$ cat src/rtl/ballot_arbiter_pkg.sv
// ballot_arbiter_pkg: shared vote-path defaults, FSM encoding and tally width.
package ballot_arbiter_pkg;
  localparam int NB_DEF = 4;
  localparam int CW_DEF = 4;
  localparam int TW = 12;
  typedef enum logic [1:0] {IDLE = 2'd0, GRANT = 2'd1, SEND = 2'd2, DONE = 2'd3} state_t;
endpackage

$ cat src/rtl/ballot_arbiter_rr_pick.sv
// rr_pick: combinational round-robin selector, first eligible booth at or above rr_ptr with wrap.
module rr_pick #(
  parameter int NB = 4,
  localparam int SW = $clog2(NB)
) (
  input  logic [NB-1:0] eligible,
  input  logic [SW-1:0] rr_ptr,
  output logic [SW-1:0] winner,
  output logic          found
);
  logic [SW:0] idx;
  // Scan highest offset first so the nearest eligible booth overwrites the rest.
  always_comb begin
    winner = '0;
    found = 1'b0;
    idx = '0;
    for (int i = NB - 1; i >= 0; i--) begin
      idx = {1'b0, rr_ptr} + (SW + 1)'(i);
      idx = idx >= (SW + 1)'(NB) ? idx - (SW + 1)'(NB) : idx;
      if (eligible[idx[SW-1:0]]) begin
        winner = idx[SW-1:0];
        found = 1'b1;
      end
    end
  end
endmodule

$ cat src/rtl/ballot_arbiter.sv
// ballot_arbiter: arbitrates armed booths onto a single vote path with round-robin fairness.
module ballot_arbiter
  import ballot_arbiter_pkg::*;
#(
  parameter int NB = NB_DEF,
  parameter int CW = CW_DEF,
  localparam int SW = $clog2(NB)
) (
  input  logic             clk,
  input  logic             Power,
  input  logic             Close,
  input  logic             issue,
  input  logic [SW-1:0]    issue_sel,
  input  logic [NB-1:0]    req,
  input  logic [NB*CW-1:0] cand,
  output logic [NB-1:0]    armed,
  output logic [NB-1:0]    ack,
  output logic [NB-1:0]    nack,
  output logic             vote_valid,
  output logic [CW-1:0]    vote_cand,
  input  logic             vote_ready,
  output logic             busy,
  output logic [TW-1:0]    vote_total
);
  state_t state_q, state_d;
  logic [SW-1:0] rr_q, rr_d, win_q, win_d, winner;
  logic [CW-1:0] code_q, code_d;
  logic [NB-1:0] armed_q, armed_d, eligible;
  logic [TW-1:0] total_q, total_d;
  logic found, issue_ok;
  assign eligible = Close ? '0 : req & armed_q;
  rr_pick #(.NB(NB)) u_pick (.eligible(eligible), .rr_ptr(rr_q), .winner(winner), .found(found));
  assign busy = state_q != IDLE;
  assign vote_valid = state_q == SEND;
  assign vote_cand = vote_valid ? code_q : '0;
  assign ack = state_q == DONE ? NB'(1) << win_q : '0;
  assign nack = (state_q == GRANT && code_q == '0) ? NB'(1) << win_q : '0;
  assign armed = armed_q;
  assign vote_total = total_q;
  // The current winner cannot be re-armed until it has been disarmed on the way out of DONE.
  assign issue_ok = issue && !Close && !armed_q[issue_sel] && ({1'b0, issue_sel} < (SW + 1)'(NB))
                    && !(busy && issue_sel == win_q);
  always_comb begin
    state_d = state_q;
    rr_d = rr_q;
    win_d = win_q;
    code_d = code_q;
    armed_d = armed_q;
    total_d = total_q;
    case (state_q)
      IDLE: if (found) begin
        state_d = GRANT;
        win_d = winner;
        code_d = cand[winner*CW +: CW];
      end
      GRANT: state_d = code_q == '0 ? IDLE : SEND;
      SEND: state_d = vote_ready ? DONE : SEND;
      DONE: begin
        state_d = IDLE;
        armed_d[win_q] = 1'b0;
        total_d = total_q + TW'(total_q != '1);
        rr_d = win_q == SW'(NB - 1) ? '0 : win_q + 1'b1;
      end
      default: state_d = IDLE;
    endcase
    if (issue_ok) armed_d[issue_sel] = 1'b1;
  end
  always_ff @(posedge clk or posedge Power) begin
    if (Power) begin
      state_q <= IDLE;
      rr_q <= '0;
      win_q <= '0;
      code_q <= '0;
      armed_q <= '0;
      total_q <= '0;
    end else begin
      state_q <= state_d;
      rr_q <= rr_d;
      win_q <= win_d;
      code_q <= code_d;
      armed_q <= armed_d;
      total_q <= total_d;
    end
  end
endmodule

$ cat config.mk
export PLATFORM = ihp-sg13g2
export DESIGN_NAME = ballot_arbiter
export DESIGN_NICKNAME = d
export VERILOG_FILES = /design/src/rtl/ballot_arbiter_pkg.sv /design/src/rtl/ballot_arbiter_rr_pick.sv /design/src/rtl/ballot_arbiter.sv
export SDC_FILE = /design/constraint.sdc
export NUM_CORES = 1
export LEC_CHECK = 0
export ABC_CLOCK_PERIOD_IN_PS = 1100
export BUFFER_PORTS_ARGS = -buffer_cell sg13g2_buf_4
export CAP_MARGIN = 20
export CORE_AREA = 18 18 108 111
export DETAILED_ROUTE_END_ITERATION = 6
export DIE_AREA = 0 0 126 129
export PLACE_DENSITY = 0.61
export RECOVER_POWER = 100
export SLEW_MARGIN = 25
export SYNTH_ARGS = -nofsm -noshare
export SYNTH_HDL_FRONTEND = slang
export SYNTH_SLANG_ARGS = --single-unit
$ cat constraint.sdc
create_clock -name clk -period 1.1 [get_ports clk]
set_input_delay 0.22 -clock clk [delete_from_list [all_inputs] [get_ports clk]]
set_output_delay 0.22 -clock clk [all_outputs]
set_load 0.01 [all_outputs]
==> summary.md, run 1 <==
| Metric | Value |
|---|---|
| Status | finished with violations |
| Failing checks | setup timing |
| RSZ-0062 raised after global routing | true |
| XOR/XNOR Fraction of Synth Area | 0.0532 |
| Distinct cell type count after synthesis | 30 |
| Max VDD drop | 5.98 mV |
| Multiplexer share of the synthesized area | 0.0691 |
| Post-Syn Area | 0.00273 mm^2 |
| Max Cap Viol | 0 |
| I/O Pins | 57 |
| IO buf count | 56 |
| Simple-Gate Fraction of Synth Area | 0.236 |
| Synthesis-to-layout area growth | 48.6% |
| Setup CP Type | reg -> out |
| Cells after synthesis | 171 |
| Worst setup SP type | flop |
| GRT Residual Overflow | 0 |
| Post-route ant nets | 0 |
| Ratio of final minimum period to clock period | 1.05 |
| Syn. warnings | 1 |
| Sequential Power Share | 0.495 |
| Routed len/inst | 22.4 um |
| Clk buf depth | 2 |
| Combinational share of power | 0.408 |
| Ant diodes | 0 |
| Multi-input gate area | 0.00134 mm^2 |
| Sink Count | 26 |
| Max Freq | 863 MHz |
| Tot GR Track Use | 0.0541 |
| Sequential share of the synthesized area | 0.466 |
| Num CTS Buffers | 5 |
| Syn_area_per_cell | 16.0 um^2 |
| Die Y | 129 um |
| First drt pass iteration count | 4 |
| Leak | 274 nW |
| Syn nets | 198 |
| Final setup vio count | 8 |
| Max_slew headroom | 0.904 |
| Pins over their fanout limit | 0 |
| Area after DPL | 0.00382 mm^2 |
| N_taps | 0 |
| Via density | 5.24 |
| CP arrival | 0.94 ns |
| Core Footprint | 0.00814 mm^2 |
| CP max FO | 3 |
| Commonest cells after routing, fill and taps aside | buf_1, buf_4, inv_1 |
| H-tree depth | 2 |
| Initial Util | 0.335 |
| #FFs+latches synth | 26 |
| Layout cell share with drive strength beyond 1 | 0.299 |
| P_int | 2.80 mW |
| R2R Setup Slk | 0.01 ns |
| Largest family of logic cells by synthesized area | simple AND/OR/NAND/NOR gates |
| Dpl hpwl | 5080 um |
| Final instance area | 0.00406 mm^2 |
| Crit. End Element | output port |
| Filler instances | 518 |
| Clock latency on the worst-skew pair | 0.20 ns |
| Max-slew violations | 0 |
| First-pass GRT wire length | 9550 um |
| Slew at the pin closest to its max-slew limit | 0.240 ns |
| Register Area | 0.00129 mm^2 |
| Most common cell after layout, fill and taps aside | buf_1 |
| CP Data Required Time | 0.88 ns |
| Final Power | 3.95 mW |
| Power share of the clock group | 0.098 |
| Sw power | 1.15 mW |
| Largest net degree at the start of global routing | 9 |
| Initial drt markers | 60 |
| Final Hold Viols | 0 |
| Initial antenna violation count | 0 |
| WL final | 6350 um |
| Clock transition at path regs | 0.05 ns |
| CTS tree | done |
| Root Driver | buf_4 |
| Worst Slack Setup Final | -0.0588 ns |
| Smallest hold slack | 0.199 ns |
| Min Tclk post-route | 1.16 ns |
| Sw frac | 0.292 |
| Nets@finish | 311 |
| Cell Pwr Density | 974 mW/mm^2 |
| Core Rows | 24 |
| Vias in the first global route | 1573 |
| Clock Skew | 0.00408 ns |
| Hold Path Class | in -> reg |
| Die ar. | 0.0163 mm^2 |
| Remaining DRCs | 0 |
| Die X | 126 um |
| GPL Wtd Cong | 0.539 |
| Via count | 1489 |
| Compound-Gate Fraction of Synth Area | 0.115 |
[cell families (layout without fill, tap and decap cells)]
kind of cell    count (synthesis)  after routing
mux                            10             10
simple gates                   69             69
compound gates                 30             30
buf+inv                        26            139
xor+xnor                       10             10
flops                          26             26
[worst max-delay path, cell delays in order, from the launching register on]
cell and delay [ns]:
dfrbpq_2 0.20, nor4_2 0.16, nand2b_1 0.11, buf_2 0.12
nor2_2 0.07, buf_8 0.08
[metal layers]
layer   wire [um]  track usage
Metal2       3440        0.139
Metal5          0            0
Metal3       2900       0.0847
Metal4          8            0
[power groups by stage]
stage / combinational [mW] / sequential [mW] / clock, mW
floorplan: 0.747 / 1.97 / 0
global placement: 1.59 / 1.92 / 0
detailed placement: 1.60 / 1.93 / 0
CTS: 1.67 / 1.94 / 0.397
global route: 1.79 / 1.98 / 0.432
finish: 1.61 / 1.96 / 0.385
[cell usage after synthesis]
master | number | area, um^2
nor4_1 | 2 | 21.8
a22oi_1 | 1 | 10.8
nor4_2 | 2 | 43.5
inv_1 | 21 | 114
and2_1 | 6 | 54.4
nand2_1 | 12 | 87.1
and3_1 | 1 | 12.7
or2_1 | 1 | 9.07
nor2b_1 | 2 | 18.1
nor2_1 | 13 | 94.3
dfrbpq_1 | 26 | 1270
mux2_1 | 6 | 109
nand3_1 | 9 | 81.6
xor2_1 | 3 | 43.5
mux2_2 | 4 | 79.8
buf_1 | 1 | 7.26
nand2_2 | 4 | 43.5
nor2_2 | 2 | 21.8
a221oi_1 | 5 | 72.6
or4_1 | 1 | 14.5
nand4_1 | 2 | 21.8
xnor2_1 | 7 | 102
a21o_1 | 2 | 25.4
a21oi_2 | 1 | 14.5
a21oi_1 | 6 | 54.4
nand2b_1 | 7 | 63.5
nor3_1 | 3 | 27.2
nand2b_2 | 2 | 29.0
inv_4 | 4 | 43.5
o21ai_1 | 15 | 136
[worst paths after layout]
kind / end / depth (start not counted) / start
min in group asynchronous: state_q[1]$_DFFE_PP0P_ / 2 / Power
worst min-delay path: state_q[0]$_DFFE_PP0P_ / 3 / vote_ready
max in group asynchronous: armed[2]$_DFF_PP0_ / 3 / Power
worst max register to register: code_q[0]$_DFFE_PP0P_ / 6 / armed[3]$_DFF_PP0_
worst min register to register: vote_total[11]$_DFFE_PP0P_ / 2 / vote_total[11]$_DFFE_PP0P_
worst max-delay path: nack[2] / 5 / code_q[1]$_DFFE_PP0P_
[area by class of cell]
class	instances	area share
multi-input cells	119	0.329
clock inverters	2	0.00268
flip-flops and latches	26	0.318
clock buffers	5	0.0179
repair buffers	107	0.293
inverters	25	0.0389
[metrics by stage]
stage / utilization / setup TNS, ns / setup WS, ns / instances
finish: 0.498 / -0.264 / -0.0588 / 284
global route: 0.498 / -1.66 / -0.127 / 284
CTS: 0.491 / -0.260 / -0.0700 / 274
detailed placement: 0.469 / -0.418 / -0.119 / 261
global placement: 0.469 / -0.368 / -0.0952 / 261
floorplan: - / -0.134 / -0.0337 / 171
[registers in the layout (all words and copies together) (netlist names)]
signal      flops
code_q          4
win_q           2
state_q         2
vote_total     12
armed           4
rr_q            2
[timing repair]
action	in CTS	in global routing
gates resized for setup	14	13
endpoints found under the setup margin	20	27
hold buffers	0	0
pin swaps	6	12
setup buffers	6	11
hold endpoints to repair	0	0
No activity file was read; power rests on OpenSTA's default activity.
==> run 2: changes to the inputs <==
- RECOVER_POWER: 100 -> unset
==> run 2 against run 1 <==
  * The run still ends with setup timing unresolved
  * Sequential cell count did not move
  * Fmax rose by 0.15%
  * Total power rose by 2.4%
  * Non-clock buffer count is the same
  * Via count fell by 2.0%
  * Largest cell class unchanged
  * Largest power group unchanged
  * Highest routed layer unchanged
==> summary.md, run 2 (same netlist as run 1, synthesis figures left out) <==
| Metric | Value |
|---|---|
| Crit. End Element | output port |
| Final instance area | 0.00411 mm^2 (+1.3%) |
| GPL Wtd Cong | 0.539 (unchanged) |
| Hold Path Class | in -> reg |
| Initial antenna violation count | 0 (unchanged) |
| Power share of the clock group | 0.095 (-0.003) |
| Vias in the first global route | 1573 (unchanged) |
| Synthesis-to-layout area growth | 50.6% |
| Sequential Power Share | 0.484 (-0.011) |
| Pins over their fanout limit | 0 (unchanged) |
| Clock latency on the worst-skew pair | 0.20 ns (about the same) |
| Clk buf depth | 2 (unchanged) |
| CP arrival | 0.94 ns (about the same) |
| Die Y | 129 um (unchanged) |
| Worst Reg-to-Reg Cells | 6 (unchanged) |
| Core Rows | 24 (unchanged) |
| Critical Path Start | code_q[1]$_DFFE_PP0P_ |
| CP max FO | 3 (unchanged) |
| Root Driver | buf_4 |
| Combinational share of power | 0.421 (+0.013) |
| Fin Setup TNS | -0.197 ns (+0.0664 ns) |
| Via density | 5.14 (-2.0%) |
| Clock transition at path regs | 0.05 ns (about the same) |
| FF-to-FF Start | armed[3]$_DFF_PP0_ |
| I/O Pins | 57 (unchanged) |
| Num CTS Buffers | 5 (unchanged) |
| Remaining DRCs | 0 (unchanged) |
| Post-route ant nets | 0 (unchanged) |
| Final Power | 4.05 mW (+2.4%) |
| Max_slew headroom | 0.907 (+0.00302) |
| Die ar. | 0.0163 mm^2 (unchanged) |
| RSZ-0062 raised after global routing | true |
| Sw frac | 0.288 (-0.00399) |
| Leak | 275 nW (+0.25%) |
| Dpl hpwl | 5080 um (unchanged) |
| N_taps | 0 (unchanged) |
| Initial drt markers | 54 (-10%) |
| H-tree depth | 2 (unchanged) |
| Final setup vio count | 4 (-4) |
| First drt pass iteration count | 4 (unchanged) |
| Initial Util | 0.335 (unchanged) |
| Final Hold Viols | 0 (unchanged) |
| Ratio of final minimum period to clock period | 1.05 (-0.00161) |
| Sw power | 1.16 mW (+1.0%) |
| Max-slew violations | 0 (unchanged) |
| Worst Setup EP | nack[2] |
| Commonest cells after routing, fill and taps aside | buf_4, buf_1, inv_1 |
| Nets@finish | 311 (unchanged) |
| Die X | 126 um (unchanged) |
| Max VDD drop | 7.63 mV (+28%) |
| First-pass GRT wire length | 9550 um (unchanged) |
| P_int | 2.88 mW (+3.0%) |
| Core Footprint | 0.00814 mm^2 (unchanged) |
| Clock Skew | 0.00467 ns (+0.000587 ns) |
| Routed len/inst | 22.2 um (-0.90%) |
| CP Data Required Time | 0.88 ns (about the same) |
| Max Cap Viol | 0 (unchanged) |
| IO buf count | 56 (unchanged) |
| GRT Residual Overflow | 0 (unchanged) |
| CTS Hold Bufs | 0 (unchanged) |
| Cell Pwr Density | 985 mW/mm^2 (+1.1%) |
| Filler instances | 513 (-0.97%) |
| Largest net degree at the start of global routing | 9 (unchanged) |
| Tot GR Track Use | 0.0541 (unchanged) |
| Worst Slack Setup Final | -0.0570 ns (+0.00177 ns) |
| Sink Count | 26 (unchanged) |
| Finished Layout Cells | 284 (unchanged) |
| Status | finished with violations |
| Layout cell share with drive strength beyond 1 | 0.384 (+0.0845) |
| Min Tclk post-route | 1.16 ns (-0.00177 ns) |
| Worst setup SP type | flop |
| WL final | 6290 um (-0.90%) |
| Placed Cells | 261 (unchanged) |
| Most common cell after layout, fill and taps aside | buf_4 |
| Slew at the pin closest to its max-slew limit | 0.232 ns (-0.00757 ns) |
| Area after DPL | 0.00382 mm^2 (unchanged) |
| R2R Setup Slk | 0.01 ns (about the same) |
| Largest register FFs | 12 (unchanged) |
| Ant diodes | 0 (unchanged) |
| Setup CP Type | reg -> out |
| CTS tree | done |
| RR Endpoint | code_q[0]$_DFFE_PP0P_ |
| Via count | 1459 (-2.0%) |
| Max Freq | 864 MHz (+0.15%) |
| Failing checks | setup timing |
run 2: worst min path at each step:
stage / slack [ns] / cells after the start / to / start
floorplan: 0.27 / 2 / code_q[3]$_DFFE_PP0P_ / code_q[3]$_DFFE_PP0P_
global placement: 0.30 / 2 / code_q[3]$_DFFE_PP0P_ / code_q[3]$_DFFE_PP0P_
detailed placement: 0.30 / 2 / vote_total[11]$_DFFE_PP0P_ / vote_total[11]$_DFFE_PP0P_
CTS: 0.20 / 3 / state_q[0]$_DFFE_PP0P_ / vote_ready
global route: 0.20 / 2 / armed[2]$_DFF_PP0_ / issue_sel[0]
finish: 0.20 / 3 / state_q[0]$_DFFE_PP0P_ / vote_ready
run 2: layer usage:
metal,up-vias,part of all wire,track usage,wire length [um]
Metal2,628,0.53,0.139,3340
Metal5,-,0,0,0
Metal4,0,0.0062,0,39
Metal1,821,-,-,-
Metal3,10,0.46,0.0847,2910
run 2: what timing repair did:
| item | CTS | global route |
|---|---|---|
| resized for setup | 14 | 13 |
| pin swaps | 6 | 12 |
| endpoints found under the setup margin | 20 | 27 |
| setup buffers | 6 | 11 |
run 2: critical path: stages (launching register included):
cell,delay (ns)
dfrbpq_2,0.20
nor4_2,0.16
nand2b_1,0.11
buf_2,0.12
nor2_2,0.07
buf_8,0.08
run 2: power by group through the flow:
stage	registers, mW	clock network [mW]	logic (mW)
2_1_floorplan	1.97	0	0.747
3_3_place_gp	1.92	0	1.59
3_5_place_dp	1.93	0	1.60
4_1_cts	1.94	0.397	1.67
5_1_grt	1.99	0.432	1.88
6_report	1.96	0.383	1.70
run 2: layout make-up:
class / instances / area (um^2) / area share
clock buffer: 5 / 72.6 / 0.0177
clock inverter: 2 / 10.9 / 0.00265
inverter: 25 / 158 / 0.0384
multi-input combinational: 119 / 1350 / 0.327
sequential: 26 / 1290 / 0.315
timing repair buffer: 107 / 1230 / 0.299
run 2: through the flow:
step           hold slack, ns   util  setup WS [ns]
2_1_floorplan           0.274      -        -0.0337
3_3_place_gp            0.301  0.469        -0.0952
3_5_place_dp            0.301  0.469         -0.119
4_1_cts                 0.198  0.491        -0.0700
5_1_grt                 0.202  0.505         -0.127
6_report                0.200  0.505        -0.0570
==> run 3: changes to the inputs <==
- CORE_AREA: 18 18 108 111 -> 18 18 102 105
- DIE_AREA: 0 0 126 129 -> 0 0 120 123
- PLACE_DENSITY: 0.61 -> 0.68
==> run 3 against run 2 <==
  * The run still ends with setup timing unresolved
  * Sequential power about the same
  * Clock power decreased by 3%
  * Utilization increased by 10 points
  * Clock skew increased by 0.0021 ns
  * First-iteration DRC count decreased by 5.6%
  * Wire length decreased by 0.73%
  * Worst hold slack improved by 0.016 ns
  * Cell count increased by 5.3%
  * Non-clock buffer count increased by 15
  * Combinational power increased by 2%
  * Count of clock-buffer cells in the layout unchanged
  * Largest cell class unchanged
  * Highest routed layer unchanged
==> summary.md, run 3 (same netlist as run 1, synthesis figures left out) <==
| Metric | Value |
|---|---|
| Clock transition at path regs | 0.05 ns (about the same) |
| Slew at the pin closest to its max-slew limit | 0.203 ns (-0.0295 ns) |
| Tot GR Track Use | 0.0582 (+0.00413) |
| Worst Reg-to-Reg Cells | 12 (+6) |
| Initial antenna violation count | 0 (unchanged) |
| Core Footprint | 0.00695 mm^2 (-15%) |
| Pins over their fanout limit | 0 (unchanged) |
| Num CTS Buffers | 5 (unchanged) |
| Final setup vio count | 7 (+3) |
| Initial Util | 0.393 (+0.0578) |
| Clock latency on the worst-skew pair | 0.19 ns (about the same) |
| Status | finished with violations |
| Clock Skew | 0.00676 ns (+0.00210 ns) |
| RSZ-0062 raised after global routing | true |
| Root Driver | buf_4 |
| Multi-input gate area | 0.00136 mm^2 (+0.67%) |
| RR Endpoint | state_q[1]$_DFFE_PP0P_ |
| Sink Count | 26 (unchanged) |
| I/O Pins | 57 (unchanged) |
| Most common cell after layout, fill and taps aside | buf_1 |
| Min Tclk post-route | 1.20 ns (+0.0426 ns) |
| Clk buf depth | 2 (unchanged) |
| First drt pass iteration count | 4 (unchanged) |
| First-pass GRT wire length | 9830 um (+2.9%) |
| Max Cap Viol | 0 (unchanged) |
| Register Area | 0.00129 mm^2 (-0.14%) |
| Ratio of final minimum period to clock period | 1.09 (+0.0387) |
| Largest net degree at the start of global routing | 9 (unchanged) |
| Max_slew headroom | 0.919 (+0.0118) |
| CP max FO | 2 (-1) |
| Nets@finish | 326 (+4.8%) |
| Critical path, cell by cell | nor4_2 > nand2b_1 > buf_1 > nor3_2 > buf_4 |
| Initial drt markers | 51 (-5.6%) |
| Setup CP Type | reg -> out |
| Via count | 1552 (+6.4%) |
| Final Util | 0.608 (+0.103) |
| R2R Setup Slk | -0.06 ns (-0.07 ns) |
| CP max-delay cell | dfrbpq_2 |
| Hold Path Class | in -> reg |
| Ant diodes | 0 (unchanged) |
| Crit-path max cell delay | 0.20 ns (about the same) |
| Fin Setup TNS | -0.429 ns (-0.232 ns) |
| GRT Residual Overflow | 0 (unchanged) |
| CP Data Required Time | 0.88 ns (about the same) |
| Max-slew violations | 0 (unchanged) |
| Routed len/inst | 20.9 um (-5.7%) |
| IO buf count | 56 (unchanged) |
| Die ar. | 0.0148 mm^2 (-9.2%) |
| Dpl hpwl | 4920 um (-3.0%) |
| Max Freq | 834 MHz (-3.6%) |
| Critical Path Start | code_q[1]$_DFFE_PP0P_ |
| Largest register FFs | 12 (unchanged) |
| Remaining DRCs | 0 (unchanged) |
| Core Rows | 22 (-8.3%) |
| Cell Pwr Density | 965 mW/mm^2 (-2.0%) |
| CP arrival | 0.98 ns (+0.04 ns) |
| Die Y | 123 um (-4.7%) |
| GPL Wtd Cong | 0.534 (-0.95%) |
| Failing checks | setup timing |
| Vias in the first global route | 1582 (+0.57%) |
| Max VDD drop | 9.99 mV (+31%) |
| Final Hold Viols | 0 (unchanged) |
| CTS tree | done |
| Post-route ant nets | 0 (unchanged) |
| Layout cell share with drive strength beyond 1 | 0.361 (-0.0226) |
| Synthesis-to-layout area growth | 54.6% |
| Worst Setup EP | nack[0] |
| Worst setup SP type | flop |
| Via density | 5.19 (+1.0%) |
| Crit. End Element | output port |
| WL final | 6250 um (-0.73%) |
| H-tree depth | 2 (unchanged) |
| Leak | 199 nW (-28%) |
| N_taps | 0 (unchanged) |
| Commonest cells after routing, fill and taps aside | buf_1, buf_4, inv_1 |
| Die X | 120 um (-4.8%) |
| Filler instances | 377 (-27%) |
| FF-to-FF Start | state_q[1]$_DFFE_PP0P_ |
| Worst Slack Setup Final | -0.0996 ns (-0.0426 ns) |
==> run 3: cell types whose count changed in the layout (fill, tap and decap cells not counted), sizes merged <==
cell,change
buf,+15
==> run 3: how the worst min path moves through the flow <==
stage,startpoint,to,cells past startpoint
global route,vote_ready,state_q[0]$_DFFE_PP0P_,3
detailed placement,code_q[3]$_DFFE_PP0P_,code_q[3]$_DFFE_PP0P_,2
finish,issue_sel[0],armed[2]$_DFF_PP0_,2
CTS,vote_ready,state_q[0]$_DFFE_PP0P_,3
floorplan,code_q[3]$_DFFE_PP0P_,code_q[3]$_DFFE_PP0P_,2
global placement,code_q[3]$_DFFE_PP0P_,code_q[3]$_DFFE_PP0P_,2
==> run 3: layout make-up <==
cell class / count / area share
multi-input cells: 119 / 0.321
repair buffers: 122 / 0.316
flip-flops and latches: 26 / 0.306
inverters: 25 / 0.0374
clock buffers: 5 / 0.0172
clock inverters: 2 / 0.00258
==> run 3: worst max-delay path: cells and delay by family (launching register included) <==
kind | cells | cell delay, ns
DFF | 1 | 0.20
buffers and inverters | 2 | 0.22
and+or+nand+nor | 3 | 0.37
==> run 3: power by group <==
part	switching (mW)	internal, mW	total [mW]
clock network	0.197	0.174	0.371
logic	0.777	0.966	1.74
registers	0.195	1.77	1.96
==> run 3: metal layers <==
layer   global-route usage  wire (um)  vias up  share of wire
Metal1                   -          -      855              -
Metal5                   0          0        -              0
Metal3              0.0947       2840       21           0.45
Metal2               0.143       3330      676           0.53
Metal4                   0         76        0          0.012
==> run 3: what timing repair did <==
item	CTS	global route
setup buffers	21	6
resized for setup	12	14
endpoints found under the setup margin	18	29
hold buffers	0	0
pin swaps	4	13
==> run 3: metrics by stage <==
step | instances | instance area (um^2) | power, mW | worst slack [ns] | hold slack [ns]
finish | 299 | 4220 | 4.07 | -0.0996 | 0.216
floorplan | 171 | 2730 | 2.72 | -0.0337 | 0.274
global route | 299 | 4220 | 4.32 | -0.156 | 0.209
global placement | 268 | 3860 | 3.53 | -0.0836 | 0.296
CTS | 294 | 4140 | 4.03 | -0.0474 | 0.199
detailed placement | 268 | 3860 | 3.55 | -0.106 | 0.295
